File: config.mk
export PLATFORM = asap7
export DESIGN_NAME = vga_sync_gen
export DESIGN_NICKNAME = d
export VERILOG_FILES = /design/src/rtl/vga_sync_gen.sv
export SDC_FILE = /design/constraint.sdc
export NUM_CORES = 1
export LEC_CHECK = 0
export BUFFER_PORTS_ARGS = -buffer_cell BUFx2_ASAP7_75t_R
export CORE_MARGIN = 2
export CORE_UTILIZATION = 35
export CORNER = BC
export CTS_BUF_LIST = BUFx8_ASAP7_75t_R BUFx16f_ASAP7_75t_R
export DETAILED_ROUTE_END_ITERATION = 7
export GPL_TIMING_DRIVEN = 0
export PLACE_DENSITY = 0.69
export SYNTH_ARGS = -nofsm -noshare
export SYNTH_HDL_FRONTEND = slang
export SYNTH_SLANG_ARGS = --single-unit
File: constraint.sdc
# times in ps, capacitances in fF
create_clock -name clk_vga -period 240 [get_ports clk_vga]
set_input_delay 0 -clock clk_vga [delete_from_list [all_inputs] [get_ports clk_vga]]
set_output_delay 0 -clock clk_vga [all_outputs]
set_load 2 [all_outputs]
File: src/rtl/vga_sync_gen.sv
// VGA timing generator: free-running pixel/line counters, sync decode,
// and a one-stage output register aligning colour with the sync pulses.
module vga_sync_gen #(
  parameter int H_VIS  = 640,
  parameter int H_FP   = 16,
  parameter int H_SYNC = 96,
  parameter int H_BP   = 48,
  parameter int V_VIS  = 480,
  parameter int V_FP   = 10,
  parameter int V_SYNC = 2,
  parameter int V_BP   = 33
) (
  input  logic       clk_vga,
  input  logic       rst,
  input  logic [7:0] rgb_in,
  output logic [9:0] pixel_x,
  output logic [9:0] pixel_y,
  output logic       video_on,
  output logic       frame_start,
  output logic       vga_hs,
  output logic       vga_vs,
  output logic [7:0] rgb_out
);

  localparam logic [9:0] H_MAX  = 10'(H_VIS + H_FP + H_SYNC + H_BP - 1);
  localparam logic [9:0] V_MAX  = 10'(V_VIS + V_FP + V_SYNC + V_BP - 1);
  localparam logic [9:0] H_VLIM = 10'(H_VIS);
  localparam logic [9:0] V_VLIM = 10'(V_VIS);
  localparam logic [9:0] HS_BEG = 10'(H_VIS + H_FP);
  localparam logic [9:0] HS_END = 10'(H_VIS + H_FP + H_SYNC);
  localparam logic [9:0] VS_BEG = 10'(V_VIS + V_FP);
  localparam logic [9:0] VS_END = 10'(V_VIS + V_FP + V_SYNC);

  logic [9:0] h_cnt;
  logic [9:0] v_cnt;
  logic       h_end;
  logic       v_end;
  logic       hs_n;
  logic       vs_n;

  assign h_end = (h_cnt == H_MAX);
  assign v_end = (v_cnt == V_MAX);

  always_ff @(posedge clk_vga or posedge rst) begin
    if (rst) begin
      h_cnt <= '0;
      v_cnt <= '0;
    end else if (h_end) begin
      h_cnt <= '0;
      v_cnt <= v_end ? '0 : v_cnt + 10'd1;
    end else begin
      h_cnt <= h_cnt + 10'd1;
    end
  end

  assign pixel_x     = h_cnt;
  assign pixel_y     = v_cnt;
  assign video_on    = (h_cnt < H_VLIM) && (v_cnt < V_VLIM);
  assign frame_start = (h_cnt == '0) && (v_cnt == '0);
  assign hs_n        = !((h_cnt >= HS_BEG) && (h_cnt < HS_END));
  assign vs_n        = !((v_cnt >= VS_BEG) && (v_cnt < VS_END));

  // Syncs pass through the same register stage as colour so they stay aligned.
  always_ff @(posedge clk_vga or posedge rst) begin
    if (rst) begin
      vga_hs  <= 1'b1;
      vga_vs  <= 1'b1;
      rgb_out <= '0;
    end else begin
      vga_hs  <= hs_n;
      vga_vs  <= vs_n;
      rgb_out <= video_on ? rgb_in : 8'h00;
    end
  end

endmodule

=== Yosys cells after proc, flatten, opt, wreduce, memory -nomap -nowiden ===
Index checks and enable logic that the tools add are counted.

* Add/subtract/negate cells: 2
* Magnitude comparators: 6
* Reduce and logical (&&, ||, !) cells: 8
* Equality and inequality tests: 2
* Multiplexer cells: 3

{| class="wikitable"
|+ Operators by type and width
! kind !! number
|-
| $add A10 B1 Y10 const B || 2
|-
| $eq A10 B10 Y1 const B || 2
|-
| $logic_not A10 Y1 || 2
|-
| $lt A10 B10 Y1 const B || 2
|-
| $lt A10 B9 Y1 const B || 2
|-
| $mux W10 || 2
|-
| $ge A10 B10 Y1 const B || 1
|-
| $ge A10 B9 Y1 const B || 1
|-
| $mux W8 || 1
|-
| $logic_and A1 B1 Y1 || 4
|-
| $logic_not A1 Y1 || 2
|}

* Input port bits: 10
* Flip-flop bits (word level): 30
* Logic and storage cells: 26
* Output and inout port bits: 32

=== Logic depth before layout (Yosys ltp) ===
Gate-level depths: netlist of the first run.

* Depth after elaboration: 3
* Mapped depth: 6
* Gate-level depth less buffers: 4

=== Least setup slack after synthesis of the first run ===
No wires, ideal clock.

* Kind: register to register
* From: register h_cnt[4], in the netlist pixel_x[4]
* To: register v_cnt[2], in the netlist pixel_y[2]
* Arrival: 202.6 ps
* Clock period less this slack: 208.6 ps
* Path buffers: 1
* Cell stages (with the launch flop): 6
* Path slack: 31.4 ps
* Data required time: 234.1 ps
* Setup time: 5.9 ps
* Cells stage by stage: DFFASRHQNx1 OR5x2 OR4x1 BUFx6f OR4x1 OA211x2

* Longest elaborated chain between the ends: 1

{| class="wikitable"
|+ RTL lines
! what !! line !! RTL
|-
| start: declaration || 34 || <nowiki>logic [9:0] h_cnt;</nowiki>
|-
| start signal: assignment || 52 || <nowiki>h_cnt <= h_cnt + 10'd1;</nowiki>
|-
| $eq A10 B10 Y1 || 41 || <nowiki>assign h_end = (h_cnt == H_MAX);</nowiki>
|-
| end signal: assignment || 50 || <nowiki>v_cnt <= v_end ? '0 : v_cnt + 10'd1;</nowiki>
|-
| end: declaration || 35 || <nowiki>logic [9:0] v_cnt;</nowiki>
|}

Every way passes these cells.
A chain may end at the register's enable or synchronous reset.

=== Final worst setup path of the first run ===
Same ends and word-level chain as after synthesis.

==> results.md, run 1 <==
* Total track usage at roughly 4.3%
* YS warnings at 1
* CTS tree: done
* Critical Path Max Stage Delay at 57 ps
* Critical Path Start Type: flop
* Register Area at between 10 and 15 um^2
* Crit-path most repeated cell: OR4x1
* Crit Path Class: reg2reg
* Layout cell share with drive strength beyond 1 at a little over two fifths
* RSZ-0062 raised after global routing: false
* Input/output buffers at between 40 and 50
* Seq/Total Area, Yosys at around 52%
* Routed len/inst at 1.61 um
* Clock sinks at 30
* Most common cell after layout, fill and taps aside: BUFx2
* First-pass GRT wire length at 755 um
* Final hold violation count at 0
* WP data arrival at 253 ps
* Grt total ovfl at 0
* Synth Instances at 150
* Status: finished, final reports clean
* Fillers at between 300 and 400
* H-Tree Depth at 2
* Slew headroom at 39.5%
* FMAX at about 4500 MHz
* Synth area leaders: DFFASRHQNx1, INVx1, XNOR2x2
* DRC errors left at 0
* Final min period at approximately 220 ps
* Hold_buf cts at 16
* DR vias at between 1500 and 2000
* Clock Latency Late Sink at 35 ps
* Post-Route Setup TNS at 0 ps
* Vias in the first global route at between 1500 and 2000
* Area leader, netlist: DFFASRHQNx1
* Slowest-stage cell, CP: DFFASRHQNx1
* VDD IR max at between 2 and 2.5 mV
* Post-route ant nets at 0
* Slew @ Worst Pin at a little under 200 ps
* Clock buffer count from CTS at 5
* Area share of the leading cell type in the synthesized netlist at 51.6%
* Sum of buffers and inverters on the critical path at 1
* Seq cells post-synth at 30
* Drt pass-1 iters at 4
* Final period util at about 93%
* Setup crit end kind: flop
* Max clock buf depth at 2
* Clock Skews at roughly 1.4 ps
* PwrDens at about 11000 nW/um^2
* Drt total wl at slightly below 500 um
* Leak at about 16 nW
* CORE AREA at slightly below 60 um^2
* Non-Filler Instances at approximately 300
* Post_cts resized at 0
* I/O pin total at 42
* Max cap viols at 0
* Diodes inserted at 0
* CP Cell Sequence: OR5x2, OR4x1, BUFx6f, OR4x1, OA211x2
* Area of the multi-input gates at around 8.5 um^2
* Post-CTS Setup Inserts at 0
* Root buffer cell: BUFx8
* Via density at between 5 and 6
* HPWL Detailed at between 300 and 400 um
* Max-slew violation count at 0
* Netlist cell types at 29
* Std cell rows at 28
* Nets@finish at between 200 and 300
* Syn avg cell area at 0.147 um^2
* RePlAce Congestion at around 0.5
* Die Y at ~12 um
* Iter 0 DRT Violations at around 40
* Worst Path Required at around 270 ps
* Die area at around 140 um^2
* Starting Density at 37.0%
* Placed insts at 276
* Final setup violation count at 0
* CP delay by family, top: simple AND/OR/NAND/NOR gates
* CTS clock-pin slew for the worst setup and hold paths at around 11 ps
* Most frequent cells in the layout: BUFx2, INVx1, DFFASRHQNx1, TIEHIx1, AND2x2
* Pin count of the biggest net entering global routing at 31
* Critical path peak fanout at 9
* Area Overhead vs Synth at 37.2%
* Die W at roughly 12 um
* HP Class: in2reg
* Syn Std Cell Area at roughly 22 um^2
worst reg2reg max path, stage delays in order (launching register included):
cell and delay [ps]:
DFFASRHQNx1 57, OR5x2 53, OR4x1 31, BUFx6f 17, OR4x1 30, OA211x2 30
stage by stage:
stage | utilization, % | hold WS, ps | instance area, um^2 | power (W) | setup WS, ps
final | 50.7 | 0.262 | 30.2 | 0.000326 | 18.0
after global routing | 50.7 | 0.493 | 30.2 | 0.000334 | 13.4
after CTS | 50.6 | 0.146 | 30.2 | 0.000327 | 18.2
after detailed placement | 46.9 | 14.5 | 27.9 | 0.000151 | 20.4
after global placement | 46.9 | 14.3 | 27.9 | 0.000151 | 20.3
after floorplan | - | 2.29 | 23.3 | 0.000144 | 31.4
sequential cells by signal, summed over array words and instances (netlist names):
register  count
pixel_x      10
vga_hs        1
pixel_y      10
rgb_out       8
vga_vs        1
final timing paths:
| path | start | slack, ps | endpoint | cells after the start |
|---|---|---|---|---|
| worst min-delay path | rgb_in[3] | 0.3 | rgb_out[3]$_DFF_PP0_ | 4 |
| worst min register to register | pixel_x[0]$_DFF_PP0_ | 30 | pixel_x[0]$_DFF_PP0_ | 0 |
| min in group asynchronous | rst | 12 | rgb_out[4]$_DFF_PP0_ | 2 |
| worst max-delay path | pixel_x[4]$_DFF_PP0_ | 18 | pixel_y[2]$_DFFE_PP0P_ | 5 |
| max in group asynchronous | rst | 160 | vga_vs$_DFF_PP1_ | 2 |
| worst max register to register | pixel_x[4]$_DFF_PP0_ | 18 | pixel_y[2]$_DFFE_PP0P_ | 5 |
metal layers:
layer	vias to the layer above	GRT usage (%)	wire length [um]	part of all wire, %
M7	-	0	0	0
M3	73	8.57	233	48
M5	0	1.67	20	4.1
M2	892	8.84	183	38
M6	0	0	0	0
M1	640	-	-	-
M4	20	1.71	46	9.5
cell families (layout without fill, tap and decap cells):
kind of cell / after synthesis / after routing / synth area share [%]
xor+xnor: 10 / 10 / 7.34
buf+inv: 41 / 107 / 9.85
compound gates: 12 / 12 / 6.42
flops: 30 / 30 / 51.6
other cells: 1 / 30 / 0.198
simple gates: 56 / 56 / 24.6
power breakdown:
part	internal, W	switching [W]	total, W	leakage, nW
sequential	0.000128	0.000000768	0.000128	3.31
combinational	0.0000121	0.0000140	0.0000261	11.9
clock	0.0000988	0.0000726	0.000171	0.875
total	0.000238	0.0000874	0.000326	16.0
area by class of cell:
cell class	count	area share (%)
well taps	56	5.40
flip-flops and latches	30	37.6
clock inverters	3	0.627
clock buffers	5	2.89
plain buffers	7	2.22
repair buffers	58	14.0
inverters	34	4.97
tie cells	30	4.34
multi-input cells	78	28.0
Yosys cell counts:
library cell  instances
INVx1                33
DFFASRHQNx1          30
AND2x2               10
OR3x1                 8
OR4x1                 8
XNOR2x2               8
AND3x1                5
NAND2x1               5
OR2x2                 5
BUFx2                 4
AND4x1                3
AND5x1                3
AO21x1                3
NOR2x1                3
OAI21x1               3
OR5x1                 3
BUFx6f                2
NOR3x1                2
OA21x2                2
AO32x1                1
BUFx3                 1
INVx2                 1
OA211x2               1
OA31x2                1
OA33x2                1
OR5x2                 1
TIEHIx1               1
XNOR2x1               1
XOR2x2                1
Power figures use the tool's default switching activity.
==> inputs of run 2 (changes only) <==
- ABC_AREA: not set -> 1
- PLACE_DENSITY: 0.69 -> 0.68
- SLEW_MARGIN: not set -> 0
==> run 2 against run 1 <==
Effect of this change:
- clock power grew 11%
- die area grew 4.4%
- largest cell class unchanged
- final area grew 7.2%
- largest power group unchanged
- clock skew is 0.39 ps higher
- power rose by 6.5%
==> results.md, run 2 <==
* Final instance area at 32.4 um^2
* Die area at 149 um^2
* Fraction of registers with async set/reset at 100%
* Most frequent cells in the layout: BUFx2, INVx1, DFFASRHQNx1, TIEHIx1, AND2x2
* I/O pin total at between 40 and 50
* Post-Route Setup TNS at 0 ps
* Die W at 12.2 um
* Std cell rows at 29
* Routed len/inst at about 1.5 um
* Clock buffer count from CTS at 5
* HP Class: in2reg
* Pin count of the biggest net entering global routing at 31
* Post-CTS Setup Inserts at 0
* Layout cell share with drive strength beyond 1 at a little over two fifths
* Via density at 5.12
* Diodes inserted at 0
* Slowest-stage cell, CP: DFFASRHQNx1
* RePlAce Congestion at 0.523
* M3 wire len at roughly 240 um
* Final hold violation count at 0
* Compound-gate portion of the synthesized area at roughly 8%
* Fillers at approximately 350
* DR vias at 1660
* Final min period at between 150 and 200 ps
* Die Y at about 12 um
* Commonest cells post-synth: INVx1, DFFASRHQNx1, AND2x2
* Placed cell area at between 20 and 30 um^2
* YS warnings at 1
* Total track usage at roughly 4.0%
* Worst Path Required at approximately 260 ps
* WP data arrival at 217 ps
* Adder-cell share of the synthesized area at 0%
* Post-route ant nets at 0
* Vias in the first global route at 1597
* FMAX at about 5100 MHz
* Final setup violation count at 0
* Most numerous cell in the Yosys netlist: INVx1
* CP Cell Sequence: NOR2x2, NAND2x2, NOR2x2, NAND2x2, INVx2, NAND2x1, AND2x2
* Critical path peak fanout at 6
* Critical Path Start Type: flop
* Grt total ovfl at 0
* Final period util at 81.2%
* Drt pass-1 iters at 2
* Syn Std Cell Area at roughly 24 um^2
* Sum of buffers and inverters on the critical path at 1
* Starting Density at 37.1%
* XOR/XNOR Fraction of Synth Area at ~5.5%
* M4 Routed Length at 32 um
* Clock Skews at 1.78 ps
* Syn avg cell area at ~0.14 um^2
* Hold_buf cts at 24
* Nets@finish at approximately 280
* Netlist cell types at 24
* Status: finished, final reports clean
* Iter 0 DRT Violations at 17
* Crit Path Class: reg2reg
* Seq/Total Area, Yosys at approximately half
* Slew headroom at 40.4%
* Clock Latency Late Sink at about 36 ps
* Area Overhead vs Synth at 37.8%
* Simple-gate share of the synthesized area at a little under a third
* Max cap viols at 0
* Register Area at 11.4 um^2
* Area leader, netlist: DFFASRHQNx1
* Leak at 17.2 nW
* Max clock buf depth at 2
* RSZ-0062 raised after global routing: false
* Synth Instances at about 160
* VDD IR max at approximately 4.0 mV
* Post-synth top flop: DFFASRHQNx1
* Slew @ Worst Pin at about 190 ps
* CTS tree: done
* CP delay by family, top: simple AND/OR/NAND/NOR gates
* First-pass GRT wire length at approximately 770 um
* CORE AREA at about 63 um^2
* CTS clock-pin slew for the worst setup and hold paths at 11 ps
* Root buffer cell: BUFx8
* Setup crit end kind: flop
* Area of the multi-input gates at 10.4 um^2
* Critical Path Max Stage Delay at 56 ps
* Clock sinks at 30
* Seq cells post-synth at 30
* Synth area leaders: DFFASRHQNx1, AND2x2, INVx1
* HPWL Detailed at ~360 um
* PwrDens at ~11000 nW/um^2
* Largest family of logic cells by synthesized area: simple AND/OR/NAND/NOR gates
* Placed insts at around 290
* Input/output buffers at slightly above 40
* Post_cts resized at 0
* Drt total wl at about 480 um
* Area share of the leading cell type in the synthesized netlist at around half
* End-of-flow core utilization at 51.1%
* Max-slew violation count at 0
* DRC errors left at 0
* Non-Filler Instances at roughly 320
* H-Tree Depth at 2
* Pwr Total at between 0.0003 and 0.0004 W
* Most common cell after layout, fill and taps aside: BUFx2
* M2 Wirelength at 179 um
[run 2: power breakdown]
group / internal (W) / switching, W / total [W]
combinational: 0.0000138 / 0.0000144 / 0.0000283
clock: 0.000117 / 0.0000736 / 0.000190
sequential: 0.000128 / 0.000000746 / 0.000128
[run 2: stage by stage]
| step | worst slack (ps) | hold slack (ps) |
|---|---|---|
| after floorplan | 58.4 | 1.48 |
| after global placement | 47.7 | 13.2 |
| after detailed placement | 47.0 | 13.2 |
| after CTS | 45.0 | 10.3 |
| after global routing | 36.8 | 10.9 |
| final | 45.1 | 11.4 |
[run 2: worst paths after layout]
| kind | from | end | slack, ps | depth (start not counted) |
|---|---|---|---|---|
| worst min-delay path | rgb_in[0] | rgb_out[0]$_DFF_PP0_ | 11 | 5 |
| min in group asynchronous | rst | pixel_y[4]$_DFFE_PP0P_ | 12 | 2 |
| max in group asynchronous | rst | vga_hs$_DFF_PP1_ | 159 | 2 |
| worst max-delay path | pixel_x[0]$_DFF_PP0_ | pixel_y[4]$_DFFE_PP0P_ | 45 | 7 |
| worst max register to register | pixel_x[0]$_DFF_PP0_ | pixel_y[4]$_DFFE_PP0P_ | 45 | 7 |
| worst min register to register | pixel_x[0]$_DFF_PP0_ | pixel_x[0]$_DFF_PP0_ | 44 | 0 |
[run 2: worst min-delay path, delay by kind of cell]
kind                   cells  cell delay (ps)
buffers and inverters      4               46
AND/OR/NAND/NOR            1               12
[run 2: final cells by class]
| type | count | share of cell area [%] |
|---|---|---|
| clock inverters | 2 | 0.450 |
| tie cells | 30 | 4.05 |
| flip-flops and latches | 30 | 35.1 |
| inverters | 34 | 4.68 |
| well taps | 58 | 5.22 |
| multi-input cells | 97 | 32.0 |
| repair buffers | 65 | 14.6 |
| clock buffers | 6 | 3.24 |
| plain buffers | 2 | 0.675 |
[run 2: logic make-up (layout without fill, tap and decap cells)]
logic type,Yosys count,count (layout)
and+or+nand+nor,72,72
buffers and inverters,36,109
DFF,30,30
AOI/OAI and AO/OA,17,17
xor gates and xnor gates,8,8
other,1,30
[run 2: layer usage]
metal	global-route usage (%)	part of all wire [%]	up-vias
M1	-	-	667
M2	7.68	38	895
M3	8.68	50	69
M4	1.57	6.7	29
M5	1.66	5.5	0
M6	0	0	0
M7	0	0	-
==> inputs of run 3 (changes only) <==
- clock period: 240 -> 181 ps (I/O delays scaled with it)
==> run 3 against run 2 <==
Effect of this change:
- non-clock buffer count is 16 higher
- critical path depth stayed put
- sequential share of layout area is 1.5 points lower
- combinational power is 30% higher
- clock-buffer cell count stayed put
- largest power group unchanged
==> results.md, run 3 (synthesis results as in run 2) <==
* RePlAce Congestion at approximately 0.52
* H-Tree Depth at 2
* Grt total ovfl at 0
* Pin count of the biggest net entering global routing at 31
* Comb pwr share at between 8 and 9%
* PwrDens at approximately 13000 nW/um^2
* Final instance area at between 30 and 40 um^2
* Max clock buf depth at 2
* CTS tree: done
* Crit Path Class: reg2reg
* Slew headroom at 38.8%
* Leak at ~20 nW
* Diodes inserted at 0
* Clock power frac at between 50% and 60%
* FMAX at around 5500 MHz
* HPWL Detailed at roughly 370 um
* First-pass GRT wire length at about 830 um
* DR vias at ~1700
* Clock Latency Late Sink at ~36 ps
* Iter 0 DRT Violations at 39
* Critical Path Max Stage Delay at between 40 and 50 ps
* Register-to-Register Path Depth at 7
* Root buffer cell: BUFx8
* Setup crit end kind: flop
* Via density at around 5.1
* Final min period at between 150 and 200 ps
* CP Cell Sequence: NOR2x2, NAND2x2, NOR2x2, NAND2x2, BUFx3, NOR2x1, XOR2x2
* DRC errors left at 0
* Sequential share of power at 37.8%
* GRT Max-Usage Layer: M3
* Clock buffer count from CTS at 5
* Die area at ~150 um^2
* CTS clock-pin slew for the worst setup and hold paths at 11 ps
* Post-route ant nets at 0
* Clock sinks at 30
* Drt pass-1 iters at 2
* VDD IR max at 4.22 mV
* Net switching power at ~0.00011 W
* Std cell rows at 29
* Placed cell area at 29.5 um^2
* Slowest-stage cell, CP: DFFASRHQNx1
* Total track usage at under 10%
* M4 GRT Util at roughly 1.7%
* Critical Path Start Type: flop
* Most common cell after layout, fill and taps aside: BUFx2
* Status: finished, final reports clean
* Drt total wl at 504 um
* Routed len/inst at between 1 and 1.5 um
* Internal power at between 0.0003 and 0.0004 W
* Slew @ Worst Pin at between 150 and 200 ps
* Final period util at around 100%
* Max-slew violation count at 0
* CORE AREA at between 60 and 70 um^2
* HP Class: in2reg
* Area Overhead vs Synth at 44.1%
* Layout cell share with drive strength beyond 1 at 46.5%
* Most frequent cells in the layout: BUFx2, INVx1, DFFASRHQNx1, TIEHIx1
* Final setup violation count at 0
* Max cap viols at 0
* Die Y at around 12 um
* Nets@finish at 291
* Starting Density at between 30% and 40%
* Worst Path Required at approximately 200 ps
* M3 Use GR at 9.21%
* M2 global-route usage at roughly 8%
* Input/output buffers at 41
* Hold Path Depth at 4
* Final hold violation count at 0
* WP data arrival at 202 ps
* RSZ-0062 raised after global routing: true
* Die W at 12.2 um
* Critical path peak fanout at 4
* I/O pin total at between 40 and 50
* Tightest hold margin at between 0.4 and 0.5 ps
* Clock Skews at 2.30 ps
* Sw frac at 24.7%
* Vias in the first global route at ~1700
run 3: power by group through the flow:
stage	logic (W)	registers (W)	clock network (W)
2_1_floorplan	0.0000167	0.000174	0
3_3_place_gp	0.0000261	0.000174	0
3_5_place_dp	0.0000264	0.000174	0
4_1_cts	0.0000367	0.000170	0.000246
5_1_grt	0.0000394	0.000170	0.000254
6_report	0.0000368	0.000170	0.000243
run 3: routing by layer:
metal  vias up  part of all wire (%)  wire length [um]
M7           -                     0                 0
M6           0                     0                 0
M5           0                   4.8                24
M4          28                   7.5                38
M3          70                    51               257
M2         923                    37               184
M1         699                     -                 -
run 3: repair_timing:
action,in CTS,in global routing
pin swaps,3,1
gates resized for setup,0,2
hold buffers,22,0
endpoints found under the hold margin,8,0
cloned,0,0
setup endpoints to repair,11,5
setup buffers,14,5
run 3: critical path: cells and delay by family, from the launching register on:
family	cells	cell delay, ps
XOR/XNOR	1	23
buffers and inverters	1	17
flip-flops	1	48
AND/OR/NAND/NOR	5	76
run 3: layout make-up:
class,count,area (um^2)
inverters,34,1.53
flip-flops and latches,30,11.4
well taps,58,1.69
repair buffers,82,6.25
fillers,379,29.5
clock inverters,2,0.102
tie cells,30,1.31
clock buffers,6,1.05
multi-input cells,97,10.4
plain buffers,1,0.146
run 3: per-stage QoR:
stage                     TNS (ps)  total power, W  util (%)  worst slack, ps  cells
after global routing         -5.59        0.000464      53.4            -3.98    340
final                            0        0.000450      53.4            0.403    340
after floorplan                  0        0.000190         -            0.869    193
after detailed placement     -33.0        0.000200      46.5            -11.2    292
after global placement       -30.2        0.000200      46.5            -11.2    292
after CTS                        0        0.000453      52.7            0.566    336
run 3: worst paths after layout:
path	from	to	slack, ps
worst max-delay path	pixel_x[0]$_DFF_PP0_	pixel_y[1]$_DFFE_PP0P_	0.4
worst min-delay path	rgb_in[0]	rgb_out[0]$_DFF_PP0_	0.4
worst max register to register	pixel_x[0]$_DFF_PP0_	pixel_y[1]$_DFFE_PP0P_	0.4
worst min register to register	pixel_x[0]$_DFF_PP0_	pixel_x[0]$_DFF_PP0_	54
max in group asynchronous	rst	vga_hs$_DFF_PP1_	99
min in group asynchronous	rst	pixel_y[1]$_DFFE_PP0P_	13
